==> config.mk <==
export PLATFORM = asap7
export DESIGN_NAME = step_motor_multi_axis
export DESIGN_NICKNAME = d
export VERILOG_FILES = /design/src/rtl/step_motor_pkg.sv /design/src/rtl/step_motor_axis.sv /design/src/rtl/step_motor_multi_axis.sv
export SDC_FILE = /design/constraint.sdc
export NUM_CORES = 2
export LEC_CHECK = 0
export BUFFER_PORTS_ARGS = -buffer_cell BUFx2_ASAP7_75t_R
export CELL_PAD_IN_SITES_DETAIL_PLACEMENT = 0
export CELL_PAD_IN_SITES_GLOBAL_PLACEMENT = 1
export CORE_ASPECT_RATIO = 0.6
export CORE_MARGIN = 1
export CORE_UTILIZATION = 50
export CORNER = BC
export DETAILED_ROUTE_END_ITERATION = 12
export HOLD_SLACK_MARGIN = 3.0
export PLACE_DENSITY_LB_ADDON = 0.1
export SYNTH_ARGS = -nofsm -noshare
export SYNTH_HDL_FRONTEND = slang
export SYNTH_HIERARCHICAL = 1
export SYNTH_MINIMUM_KEEP_SIZE = 0
export SYNTH_SLANG_ARGS = --single-unit
==> constraint.sdc <==
# times in ps, capacitances in fF
create_clock -name csi_MCLK_clk -period 980 [get_ports csi_MCLK_clk]
set_input_delay 196 -clock csi_MCLK_clk [delete_from_list [all_inputs] [get_ports csi_MCLK_clk]]
set_output_delay 196 -clock csi_MCLK_clk [all_outputs]
set_load 2 [all_outputs]
==> src/rtl/step_motor_pkg.sv <==
// Shared definitions for the multi-axis stepper controller: register map,
// ctrl/status bit positions, coil phase table, move FSM states.
package step_motor_pkg;

   localparam logic [2:0] REG_PERIOD   = 3'd0;
   localparam logic [2:0] REG_DUTY_A   = 3'd1;
   localparam logic [2:0] REG_DUTY_B   = 3'd2;
   localparam logic [2:0] REG_INTERVAL = 3'd3;
   localparam logic [2:0] REG_COUNT    = 3'd4;
   localparam logic [2:0] REG_CTRL     = 3'd5;
   localparam logic [2:0] REG_POS      = 3'd6;
   localparam logic [2:0] REG_STATUS   = 3'd7;

   localparam int CTRL_EN   = 0;
   localparam int CTRL_DIR  = 1;
   localparam int CTRL_HALF = 2;
   localparam int CTRL_IRQ  = 3;

   localparam int ST_BUSY = 0;
   localparam int ST_DONE = 1;

   // Phase table entry bits: {A+, A-, B+, B-}
   localparam int PH_AP = 3;
   localparam int PH_AN = 2;
   localparam int PH_BP = 1;
   localparam int PH_BN = 0;

   // Index 7 is the leftmost element, index 0 the rightmost.
   localparam logic [7:0][3:0] PHASE_TBL = {
      4'b1001,   // 7 A+ B-
      4'b0001,   // 6 B-
      4'b0101,   // 5 A- B-
      4'b0100,   // 4 A-
      4'b0110,   // 3 A- B+
      4'b0010,   // 2 B+
      4'b1010,   // 1 A+ B+
      4'b1000    // 0 A+
   };

   typedef enum logic {S_IDLE, S_RUN} move_state_e;

   // Merge write data into an existing word under byte-lane enables.
   function automatic logic [31:0] be_merge(input logic [31:0] old_w,
                                            input logic [31:0] new_w,
                                            input logic [3:0]  be);
      logic [31:0] r;
      for (int i = 0; i < 4; i++)
         r[i*8 +: 8] = be[i] ? new_w[i*8 +: 8] : old_w[i*8 +: 8];
      return r;
   endfunction

endpackage

==> src/rtl/step_motor_axis.sv <==
// One stepper axis: register file, step-rate timer, move FSM, phase/position
// tracking, two-channel PWM chopper and active-low coil/bridge outputs.
module step_motor_axis
   import step_motor_pkg::*;
#(
   parameter int PWM_W  = 16,
   parameter int RATE_W = 24,
   parameter int POS_W  = 32
) (
   input  logic        clk,
   input  logic        rst_n,
   input  logic        wr_en,
   input  logic [2:0]  reg_addr,
   input  logic [31:0] wdata,
   input  logic [3:0]  byteen,
   output logic [31:0] rd_word,
   output logic        irq,
   output logic        coil_ax,
   output logic        coil_ay,
   output logic        coil_bx,
   output logic        coil_by,
   output logic        bridge_ae,
   output logic        bridge_be
);

   // Programmed (host-visible) registers
   logic [PWM_W-1:0]  period_q, period_d;
   logic [PWM_W-1:0]  duty_a_q, duty_a_d;
   logic [PWM_W-1:0]  duty_b_q, duty_b_d;
   logic [RATE_W-1:0] interval_q, interval_d;
   logic [31:0]       count_q, count_d;
   logic [3:0]        ctrl_q, ctrl_d;
   // Working copies, reloaded only on timer / PWM cycle boundaries
   logic [PWM_W-1:0]  per_act_q, per_act_d;
   logic [PWM_W-1:0]  da_act_q, da_act_d;
   logic [PWM_W-1:0]  db_act_q, db_act_d;
   logic [RATE_W-1:0] int_act_q, int_act_d;
   // Motion state
   move_state_e              state_q, state_d;
   logic [RATE_W-1:0]        timer_q, timer_d;
   logic [31:0]              remaining_q, remaining_d;
   logic [2:0]               phase_q, phase_d;
   logic signed [POS_W-1:0]  position_q, position_d;
   logic                     done_q, done_d;
   logic [PWM_W-1:0]         pwm_cnt_q, pwm_cnt_d;

   logic [31:0]       wmerge;
   logic [RATE_W-1:0] lim;
   logic              tc, start, kill, step, busy;
   logic              pwm_a, pwm_b;
   logic [3:0]        ph;

   assign busy = (state_q == S_RUN);

   // Register readback; current values, so a same-cycle write is not seen
   always_comb begin
      rd_word = 32'd0;
      case (reg_addr)
         REG_PERIOD:   rd_word = 32'(period_q);
         REG_DUTY_A:   rd_word = 32'(duty_a_q);
         REG_DUTY_B:   rd_word = 32'(duty_b_q);
         REG_INTERVAL: rd_word = 32'(interval_q);
         REG_COUNT:    rd_word = count_q;
         REG_CTRL:     rd_word = 32'(ctrl_q);
         REG_POS:      rd_word = 32'(position_q);
         REG_STATUS:   rd_word = {30'd0, done_q, busy};
         default:      rd_word = 32'd0;
      endcase
   end

   assign wmerge = be_merge(rd_word, wdata, byteen);

   // Next-state logic: register writes, move FSM, stepping and PWM counter
   always_comb begin
      period_d    = period_q;
      duty_a_d    = duty_a_q;
      duty_b_d    = duty_b_q;
      interval_d  = interval_q;
      count_d     = count_q;
      ctrl_d      = ctrl_q;
      per_act_d   = per_act_q;
      da_act_d    = da_act_q;
      db_act_d    = db_act_q;
      int_act_d   = int_act_q;
      state_d     = state_q;
      timer_d     = timer_q;
      remaining_d = remaining_q;
      phase_d     = phase_q;
      position_d  = position_q;
      done_d      = done_q;
      pwm_cnt_d   = pwm_cnt_q;
      start       = 1'b0;
      kill        = 1'b0;
      step        = 1'b0;

      lim = (int_act_q < RATE_W'(2)) ? RATE_W'(2) : int_act_q;
      tc  = (timer_q == lim - RATE_W'(1));

      if (wr_en) begin
         case (reg_addr)
            REG_PERIOD:   period_d   = wmerge[PWM_W-1:0];
            REG_DUTY_A:   duty_a_d   = wmerge[PWM_W-1:0];
            REG_DUTY_B:   duty_b_d   = wmerge[PWM_W-1:0];
            REG_INTERVAL: interval_d = wmerge[RATE_W-1:0];
            REG_COUNT: begin
               count_d = wmerge;
               start   = (wmerge != 32'd0) && ctrl_q[CTRL_EN];
            end
            REG_CTRL: begin
               ctrl_d = wdata[3:0];
               kill   = !wdata[CTRL_EN];
            end
            REG_STATUS: begin
               kill = wdata[ST_BUSY];
               if (wdata[ST_DONE]) done_d = 1'b0;
            end
            default: ;
         endcase
      end

      if (state_q == S_RUN) begin
         if (kill) begin
            // Abort / disable: stop now, hold phase and position, no done
            state_d = S_IDLE;
         end else begin
            timer_d = tc ? RATE_W'(0) : timer_q + RATE_W'(1);
            if (tc) begin
               step        = 1'b1;
               int_act_d   = interval_q;
               remaining_d = remaining_q - 32'd1;
               if (remaining_q == 32'd1) begin
                  state_d = S_IDLE;
                  done_d  = 1'b1;
               end
            end
            // Reload on a new count; the timer keeps running
            if (start) begin
               remaining_d = wmerge;
               state_d     = S_RUN;
               if (tc && remaining_q == 32'd1) done_d = done_q;
            end
         end
      end else begin
         int_act_d = interval_q;
         if (start) begin
            state_d     = S_RUN;
            remaining_d = wmerge;
            timer_d     = RATE_W'(0);
            done_d      = 1'b0;
         end
      end

      if (step) begin
         if (ctrl_q[CTRL_DIR]) begin
            phase_d    = phase_q + (ctrl_q[CTRL_HALF] ? 3'd1 : 3'd2);
            position_d = position_q + POS_W'(1);
         end else begin
            phase_d    = phase_q - (ctrl_q[CTRL_HALF] ? 3'd1 : 3'd2);
            position_d = position_q - POS_W'(1);
         end
      end

      // PWM counter; new period/duty values are adopted only at wrap
      if (per_act_q == '0 || pwm_cnt_q >= per_act_q - PWM_W'(1)) begin
         pwm_cnt_d = '0;
         per_act_d = period_q;
         da_act_d  = duty_a_q;
         db_act_d  = duty_b_q;
      end else begin
         pwm_cnt_d = pwm_cnt_q + PWM_W'(1);
      end
   end

   // State registers with synchronous active-low reset
   always_ff @(posedge clk) begin
      if (!rst_n) begin
         period_q    <= '0;
         duty_a_q    <= '0;
         duty_b_q    <= '0;
         interval_q  <= '0;
         count_q     <= '0;
         ctrl_q      <= '0;
         per_act_q   <= '0;
         da_act_q    <= '0;
         db_act_q    <= '0;
         int_act_q   <= '0;
         state_q     <= S_IDLE;
         timer_q     <= '0;
         remaining_q <= '0;
         phase_q     <= '0;
         position_q  <= '0;
         done_q      <= 1'b0;
         pwm_cnt_q   <= '0;
      end else begin
         period_q    <= period_d;
         duty_a_q    <= duty_a_d;
         duty_b_q    <= duty_b_d;
         interval_q  <= interval_d;
         count_q     <= count_d;
         ctrl_q      <= ctrl_d;
         per_act_q   <= per_act_d;
         da_act_q    <= da_act_d;
         db_act_q    <= db_act_d;
         int_act_q   <= int_act_d;
         state_q     <= state_d;
         timer_q     <= timer_d;
         remaining_q <= remaining_d;
         phase_q     <= phase_d;
         position_q  <= position_d;
         done_q      <= done_d;
         pwm_cnt_q   <= pwm_cnt_d;
      end
   end

   // Coil drives: active-low, gated by phase polarity, chopper and enable
   always_comb begin
      ph        = PHASE_TBL[phase_q];
      pwm_a     = (per_act_q != '0) && (pwm_cnt_q < da_act_q);
      pwm_b     = (per_act_q != '0) && (pwm_cnt_q < db_act_q);
      coil_ax   = !(ph[PH_AP] && pwm_a && ctrl_q[CTRL_EN]);
      coil_ay   = !(ph[PH_AN] && pwm_a && ctrl_q[CTRL_EN]);
      coil_bx   = !(ph[PH_BP] && pwm_b && ctrl_q[CTRL_EN]);
      coil_by   = !(ph[PH_BN] && pwm_b && ctrl_q[CTRL_EN]);
      bridge_ae = !ctrl_q[CTRL_EN];
      bridge_be = !ctrl_q[CTRL_EN];
      irq       = done_q && ctrl_q[CTRL_IRQ];
   end

endmodule

==> src/rtl/step_motor_multi_axis.sv <==
// Avalon-MM front end for NUM_AXES stepper axes: address decode, registered
// read mux and interrupt OR. Per-axis logic lives in step_motor_axis.
module step_motor_multi_axis
   import step_motor_pkg::*;
#(
   parameter int NUM_AXES = 2,
   parameter int PWM_W    = 16,
   parameter int RATE_W   = 24,
   parameter int POS_W    = 32,
   localparam int ADDR_W  = 3 + $clog2(NUM_AXES)
) (
   input  logic                csi_MCLK_clk,
   input  logic                rsi_MRST_reset_n,
   input  logic [ADDR_W-1:0]   avs_ctrl_address,
   input  logic [31:0]         avs_ctrl_writedata,
   output logic [31:0]         avs_ctrl_readdata,
   input  logic [3:0]          avs_ctrl_byteenable,
   input  logic                avs_ctrl_write,
   input  logic                avs_ctrl_read,
   output logic                avs_ctrl_waitrequest,
   output logic                ins_irq_irq,
   output logic [NUM_AXES-1:0] AX,
   output logic [NUM_AXES-1:0] AY,
   output logic [NUM_AXES-1:0] BX,
   output logic [NUM_AXES-1:0] BY,
   output logic [NUM_AXES-1:0] AE,
   output logic [NUM_AXES-1:0] BE
);

   logic [ADDR_W:0]     addr_ext;
   logic [ADDR_W-3:0]   axis_sel;
   logic [31:0]         rd_words [NUM_AXES];
   logic [NUM_AXES-1:0] irq_vec;
   logic [31:0]         rd_sel;
   logic [31:0]         readdata_q, readdata_d;

   assign avs_ctrl_waitrequest = 1'b0;
   // Zero-extend so the axis field exists even for a single axis
   assign addr_ext = {1'b0, avs_ctrl_address};
   assign axis_sel = addr_ext[ADDR_W:3];

   for (genvar i = 0; i < NUM_AXES; i++) begin : g_axis
      step_motor_axis #(
         .PWM_W  (PWM_W),
         .RATE_W (RATE_W),
         .POS_W  (POS_W)
      ) u_axis (
         .clk       (csi_MCLK_clk),
         .rst_n     (rsi_MRST_reset_n),
         .wr_en     (avs_ctrl_write && (axis_sel == (ADDR_W-2)'(i))),
         .reg_addr  (avs_ctrl_address[2:0]),
         .wdata     (avs_ctrl_writedata),
         .byteen    (avs_ctrl_byteenable),
         .rd_word   (rd_words[i]),
         .irq       (irq_vec[i]),
         .coil_ax   (AX[i]),
         .coil_ay   (AY[i]),
         .coil_bx   (BX[i]),
         .coil_by   (BY[i]),
         .bridge_ae (AE[i]),
         .bridge_be (BE[i])
      );
   end

   // Read mux; axes beyond NUM_AXES read as zero
   always_comb begin
      rd_sel = 32'd0;
      for (int i = 0; i < NUM_AXES; i++)
         if (axis_sel == (ADDR_W-2)'(i)) rd_sel = rd_words[i];
      readdata_d = avs_ctrl_read ? rd_sel : readdata_q;
   end

   // One-cycle read latency; data held between reads
   always_ff @(posedge csi_MCLK_clk) begin
      if (!rsi_MRST_reset_n) readdata_q <= 32'd0;
      else                   readdata_q <= readdata_d;
   end

   assign avs_ctrl_readdata = readdata_q;
   assign ins_irq_irq       = |irq_vec;

endmodule

## After elaboration in Yosys (flattened, before gate mapping)

Memory sizes are Yosys's and may differ from the RTL's. A register that Yosys moved wholly into a read port is not among the register bits.
Index checks and enable logic that the tools add are counted.

| operators by class | value |
|---|---|
| bitwise operators | 1 |
| divide/modulo/power cells | 0 |
| equal/unequal tests | 17 |
| mux-type cells | 95 |
| shifts and indexed selects | 0 |
| order comparisons | 10 |
| reduce and logical (&&, ||, !) cells | 74 |
| $mul | 0 |
| add/subtract/negate cells | 18 |

Operators with widths:

| operator | number |
|---|---|
| $pmux 32 s8 | 2 |
| $mux 32 | 14 |
| $mux 24 | 16 |
| $add 32x2->32 const B | 2 |
| $eq 32x1->1 const B | 2 |
| $lt 16x16->1 | 4 |
| $mux 8 | 8 |
| $reduce_bool 32->1 | 2 |
| $sub 32x1->32 const B | 2 |
| $sub 32x2->32 const B | 2 |
| $add 24x1->24 const B | 2 |
| $eq 24x24->1 | 2 |
| $lt 24x2->1 const B | 2 |
| $sub 24x1->24 const B | 2 |
| $mux 1 | 44 |
| $add 16x1->16 const B | 2 |
| $ge 16x16->1 | 2 |
| $logic_not 16->1 | 2 |
| $reduce_and 2->1 | 16 |
| $reduce_bool 16->1 | 2 |
| $sub 16x1->16 const B | 2 |
| $logic_and 1x1->1 | 28 |
| $mux 3 | 6 |
| $eq 3x3->1 const B | 4 |
| 18 further kinds | 45 |

| word-level totals | value |
|---|---|
| bits in read-only memories | 64 |
| bits of input ports | 44 |
| memories | 2 |
| bits in latches | 0 |
| RAM bits | 0 |
| register bits after elaboration | 610 |

Memories:

| memory | words | width | rd ports | clocked after memory_dff | write ports | line | text |
|---|---|---|---|---|---|---|---|
| (no name shown) | 8 | 4 | 1 | 1 | 0 | step_motor_axis.sv:217 | `ph = PHASE_TBL[phase_q];` |
| (no name shown) | 8 | 4 | 1 | 1 | 0 | step_motor_axis.sv:217 |  |

## Longest topological paths before layout

| logic depth | value |
|---|---|
| word-level depth | 10 |
| mapped depth | 17 |
| gate-level depth less buffers | 14 |

## Hierarchy

Netlist, hierarchy kept.

Modules (own cells, without submodules):

| module | area an instance (um^2) | seq. area each (um^2) | times used | cells an instance |
|---|---|---|---|---|
| step_motor_axis at g_axis[1].u_axis | 273.944 | 85.439 | 1 | 2206 |
| step_motor_axis at g_axis[0].u_axis | 273.783 | 85.439 | 1 | 2236 |
| step_motor_multi_axis | 24.713 | 9.331 | 1 | 214 |

## Least setup slack after synthesis

No wires, ideal clock.

| path | value |
|---|---|
| path type | in2reg |
| start | in avs_ctrl_address[2] |
| end | reg g_axis[1].u_axis.timer_q[3] |
| stages on the path | 15 |
| buffers on the path | 4 |
| setup time | 15.0 ps |
| slack | 458.0 ps |
| required time | 965.0 ps |
| data arrival time | 506.9 ps |
| path through | BUFx3 -> INVx1 -> BUFx3 -> NAND2x1 -> AO33x2 -> OA31x2 -> OR5x1 -> OR5x1 -> OA31x2 -> AO21x1 -> BUFx6f -> BUFx3 -> NAND2x2 -> XNOR2x2 -> AND2x2 |

| between the ends | value |
|---|---|
| longest elaborated chain between the ends | 9 |
| elaborated cells on any way between the ends | 22 |

RTL lines:

| element | line | text |
|---|---|---|
| start, declared | step_motor_multi_axis.sv:14 | `input logic [ADDR_W-1:0] avs_ctrl_address,` |
| $eq 3x3->1, or another cell as far along | step_motor_axis.sv:58, step_motor_axis.sv:100 |  |
| $pmux 32 s8 | step_motor_axis.sv:58 | `case (reg_addr)` |
| $mux 8 | step_motor_pkg.sv:48 | `r[i*8 +: 8] = be[i] ? new_w[i*8 +: 8] : old_w[i*8 +: 8];` |
| $reduce_bool 32->1 | step_motor_axis.sv:107 | `start = (wmerge != 32'd0) && ctrl_q[CTRL_EN];` |
| $logic_and 1x1->1 | step_motor_axis.sv:107 |  |
| $mux 1 | step_motor_axis.sv:100 | `case (reg_addr)` |
| $mux 1 | step_motor_axis.sv:99 | `if (wr_en) begin` |
| $reduce_bool 2->1 (no source line) | -- |  |
| $reduce_and 2->1 (no source line) (*) | -- |  |
| end signal, assigned | step_motor_axis.sv:206 | `timer_q <= timer_d;` |
| end, declared | step_motor_axis.sv:40 | `logic [RATE_W-1:0] timer_q, timer_d;` |

Mark *: on every way between the ends. The rest lies on a longest branch, timed or not.
A chain may end at the register's enable or synchronous reset.

## Worst setup path after layout

| path | value |
|---|---|
| start | in avs_ctrl_address[0] |
| end | reg g_axis[1].u_axis.remaining_q[26] |

| between the ends | value |
|---|---|
| longest elaborated chain between the ends | 10 |
| elaborated cells on any way between the ends | 27 |

RTL lines:

| element | line | text |
|---|---|---|
| $eq 3x3->1, or another cell as far along | step_motor_axis.sv:58, step_motor_axis.sv:100 |  |
| $pmux 32 s8 | step_motor_axis.sv:58 |  |
| $mux 8 | step_motor_pkg.sv:48 |  |
| $reduce_bool 32->1 | step_motor_axis.sv:107 |  |
| $logic_and 1x1->1 | step_motor_axis.sv:107 |  |
| $mux 1 | step_motor_axis.sv:100 |  |
| $mux 1 | step_motor_axis.sv:99 |  |
| $mux 32 | step_motor_axis.sv:137 | `if (start) begin` |
| $mux 32 | step_motor_axis.sv:122 | `if (kill) begin` |
| $mux 32 | step_motor_axis.sv:121 | `if (state_q == S_RUN) begin` |
| end signal, assigned | step_motor_axis.sv:207 | `remaining_q <= remaining_d;` |
| end, declared | step_motor_axis.sv:41 | `logic [31:0] remaining_q, remaining_d;` |

Parallel ways exist; a longest one is shown, timed or not. The select of a mux whose other input is x is not followed.

==> summary.md <==
| Metric | Value |
|---|---|
| Clk buf depth | `3` |
| Period utilisation layout | `0.768` |
| Area of placed instances | `556 sq um` |
| Routed length on M3 | `6100 um` |
| Clk slew on worst S/H paths | `18 ps` |
| Share of cells above drive strength 1 | `0.332` |
| Routed WL | `16,000 um` |
| Yosys cell types | `55` |
| Most used DFF post-synth | `DFFHQNx1` |
| TritonCTS Buffers | `31` |
| # clock sinks | `618` |
| Final number of setup-violating endpoints | `0` |
| Die width | `45.7 um` |
| H-tree depth | `1` |
| Hold Fails Final Rpt | `0` |
| Core area | `1130 sq um` |
| Min-Delay Path Depth | `1` |
| I/O pin count | `90` |
| Outcome | `complete, but fails checks` |
| Post-Place Setup Slack | `168 ps` |
| Multi-input logic area | `342 sq um` |
| TritonCTS clock tree | `built` |
| N_diodes | `0` |
| Worst EP required | `1037 ps` |
| Failing checks | `max-slew violations` |
| Worst min path class | `flop to flop` |
| M2 Wirelength | `7350 um` |
| Vias in the first global route | `34,600` |
| Avg Cell Area, Syn | `0.123 sq um` |
| Worst Skew | `13.8 ps` |
| Area delta synth->final | `0.487%` |
| Initial core utilization | `0.506` |
| Fin nets | `4,444` |
| CP max FO | `41` |
| Slew margin rel. | `-0.0582` |
| Post-synthesis sequential area ratio | `0.315` |
| Overall Power | `3230 uW` |
| Die area | `1290 sq um` |
| Ys Warns | `34` |
| Via density | `9.32` |
| Grt ovf | `0` |
| Crit. End Element | `flop` |
| Syn_nets | `4,706` |
| Hold Buf Count CTS | `0` |
| Reg area | `180 sq um` |
| Total length of routed M4 wires | `2250 um` |
| TritonRoute pass-1 iters | `6` |
| Slack of the critical path | `227 ps` |
| Final Instance Area | `575 sq um` |
| Peak VDD IR | `3930 uV` |
| Worst Setup Start Kind | `input pin` |
| # rows | `96` |
| Max Cap Viol | `0` |
| Detail Route Antenna Nets | `0` |
| Worst-margin pin slew | `339 ps` |
| CP Class | `input pin to flop` |
| Global-route usage over all layers | `0.142` |
| Die H | `28.2 um` |
| First-pass GRT wire length | `22,600 um` |
| RePlAce Congestion | `0.652` |
| # DRC | `0` |
| Syn Inst Count | `4,656` |
| DR iter-0 viols | `1,330` |
| RSZ-0062 raised after global routing | `false` |
| Power Density | `5620 nW/um^2` |
| Fin Hold WS | `39.7 ps` |
| DP Wirelength | `11,700 um` |
| Slew Limit Fails | `32` |
| Post-CTS setup buffer count | `0` |
| Post-cts sizing count | `0` |
| Fin Setup TNS | `0 ps` |
| Vias | `43,400` |
| Share of synthesized registers carrying an async set or reset | `0` |
| Port Buffers | `88` |
| Final min period | `753 ps` |
| Root buf cell | `BUFx16f` |
| Post-synthesis register bit count | `618` |
| Fill cell count | `5,882` |
| Pin count of the biggest net entering global routing | `149` |
| Worst reg2reg path depth | `12` |
| Arr. time, crit path | `810 ps` |
| Worst-Skew Late Latency | `79 ps` |
| Static Leak | `0.397 uW` |
| F_max | `1330 MHz` |
| Wire per inst | `3.43 um` |
| Synth Cell Area | `572 sq um` |
[worst paths after layout]
| kind | start | end | slack (ps) |
|---|---|---|---|
| worst max-delay path | avs_ctrl_address[0] | g_axis[1].u_axis/remaining_q[26] | 227 |
| worst min-delay path | g_axis[1].u_axis/duty_b_q[13] | g_axis[1].u_axis/db_act_q[13] | 40 |
| worst max register to register | g_axis[0].u_axis/per_act_q[1] | g_axis[0].u_axis/per_act_q[9] | 405 |
| worst min register to register | g_axis[1].u_axis/duty_b_q[13] | g_axis[1].u_axis/db_act_q[13] | 40 |
[metal layers]
metal / up-vias / share of wire / GRT usage
M1: 15800 / - / -
M2: 24200 / 0.46 / 0.413
M3: 3204 / 0.38 / 0.217
M4: 227 / 0.14 / 0.0573
M5: 4 / 0.017 / 0.0147
M6: 0 / 0 / 0
M7: - / 0 / 0
[layout make-up]
type,instances,area share
repair buffers,105,0.0144
multi-input cells,3211,0.595
flip-flops and latches,618,0.313
tie cells,1,0.0000760
clock inverters,15,0.00446
inverters,426,0.0326
clock buffers,43,0.0282
well taps,241,0.0122
[flip-flops by register name, indices dropped and copies added (netlist names), 32 cells and up]
signal,count
g_axis.u_axis/count_q,64
g_axis.u_axis/position_q,64
g_axis.u_axis/remaining_q,64
g_axis.u_axis/int_act_q,48
g_axis.u_axis/interval_q,48
g_axis.u_axis/timer_q,48
avs_ctrl_readdata,32
g_axis.u_axis/da_act_q,32
g_axis.u_axis/db_act_q,32
g_axis.u_axis/duty_a_q,32
g_axis.u_axis/duty_b_q,32
g_axis.u_axis/per_act_q,32
g_axis.u_axis/period_q,32
g_axis.u_axis/pwm_cnt_q,32
[cells in the mapped netlist, drive strengths merged, types with 46 or more instances]
cell,instances,area share
OA211,436,0.089
AO21,307,0.047
BUF,400,0.055
OR3,216,0.033
AND4,109,0.019
OA21,220,0.039
OAI21,92,0.019
AND2,218,0.033
XNOR2,153,0.043
OR2,115,0.018
NOR2,100,0.015
DFFHQN,618,0.31
INV,426,0.033
AND3,216,0.033
NAND2,489,0.075
OR4,46,0.0082
AOI21,76,0.015
[report_power, final]
part / total, uW / switching (uW) / internal [uW]
Clock: 886 / 375 / 511
Sequential: 1180 / 78.2 / 1100
Combinational: 1160 / 557 / 606
Total: 3230 / 1010 / 2220
[worst max-delay path, stage by stage]
cell,delay [ps]
BUFx2,44
INVx1,97
AND2x2,56
AO32x1,34
OA31x2,30
OR5x1,19
OR5x1,18
OA31x2,40
AO21x1,68
OAI21x1,110
OR3x1,48
AOI21x1,9
[metrics by stage]
stage	std cells	utilization
2_1_floorplan	4656	-
3_3_place_gp	4602	0.492
3_5_place_dp	4602	0.492
4_1_cts	4660	0.509
5_1_grt	4660	0.509
6_report	4660	0.509
[kinds of logic after synthesis]
family,share of synthesized area
and+or+nand+nor,0.261
DFF,0.315
buffers and inverters,0.0875
xor gates and xnor gates,0.0527
adders and majority gates,0.00902
AOI/OAI and AO/OA,0.275
other,0.0000764
[cell usage in the layout, fill, tap and decap left out, types with 30 or more instances in the layout]
| master | count |
|---|---|
| BUFx24 | 33 |
| MAJx2 | 30 |
| AND5x1 | 41 |
| AND4x1 | 108 |
| OAI21x1 | 92 |
| OR4x1 | 46 |
| OR2x2 | 115 |
| OA21x2 | 220 |
| AO32x1 | 33 |
| OA211x2 | 436 |
| AO21x1 | 304 |
| INVx1 | 420 |
| XNOR2x2 | 151 |
| OR5x1 | 41 |
| XOR2x2 | 35 |
| DFFHQNx1 | 618 |
| NAND2x1 | 487 |
| OR3x1 | 216 |
| AND2x2 | 217 |
| AND3x1 | 216 |
| BUFx2 | 89 |
| AOI21x1 | 76 |
| AO22x1 | 36 |
| NOR2x1 | 99 |
No activity file was read; power rests on OpenSTA's default activity.
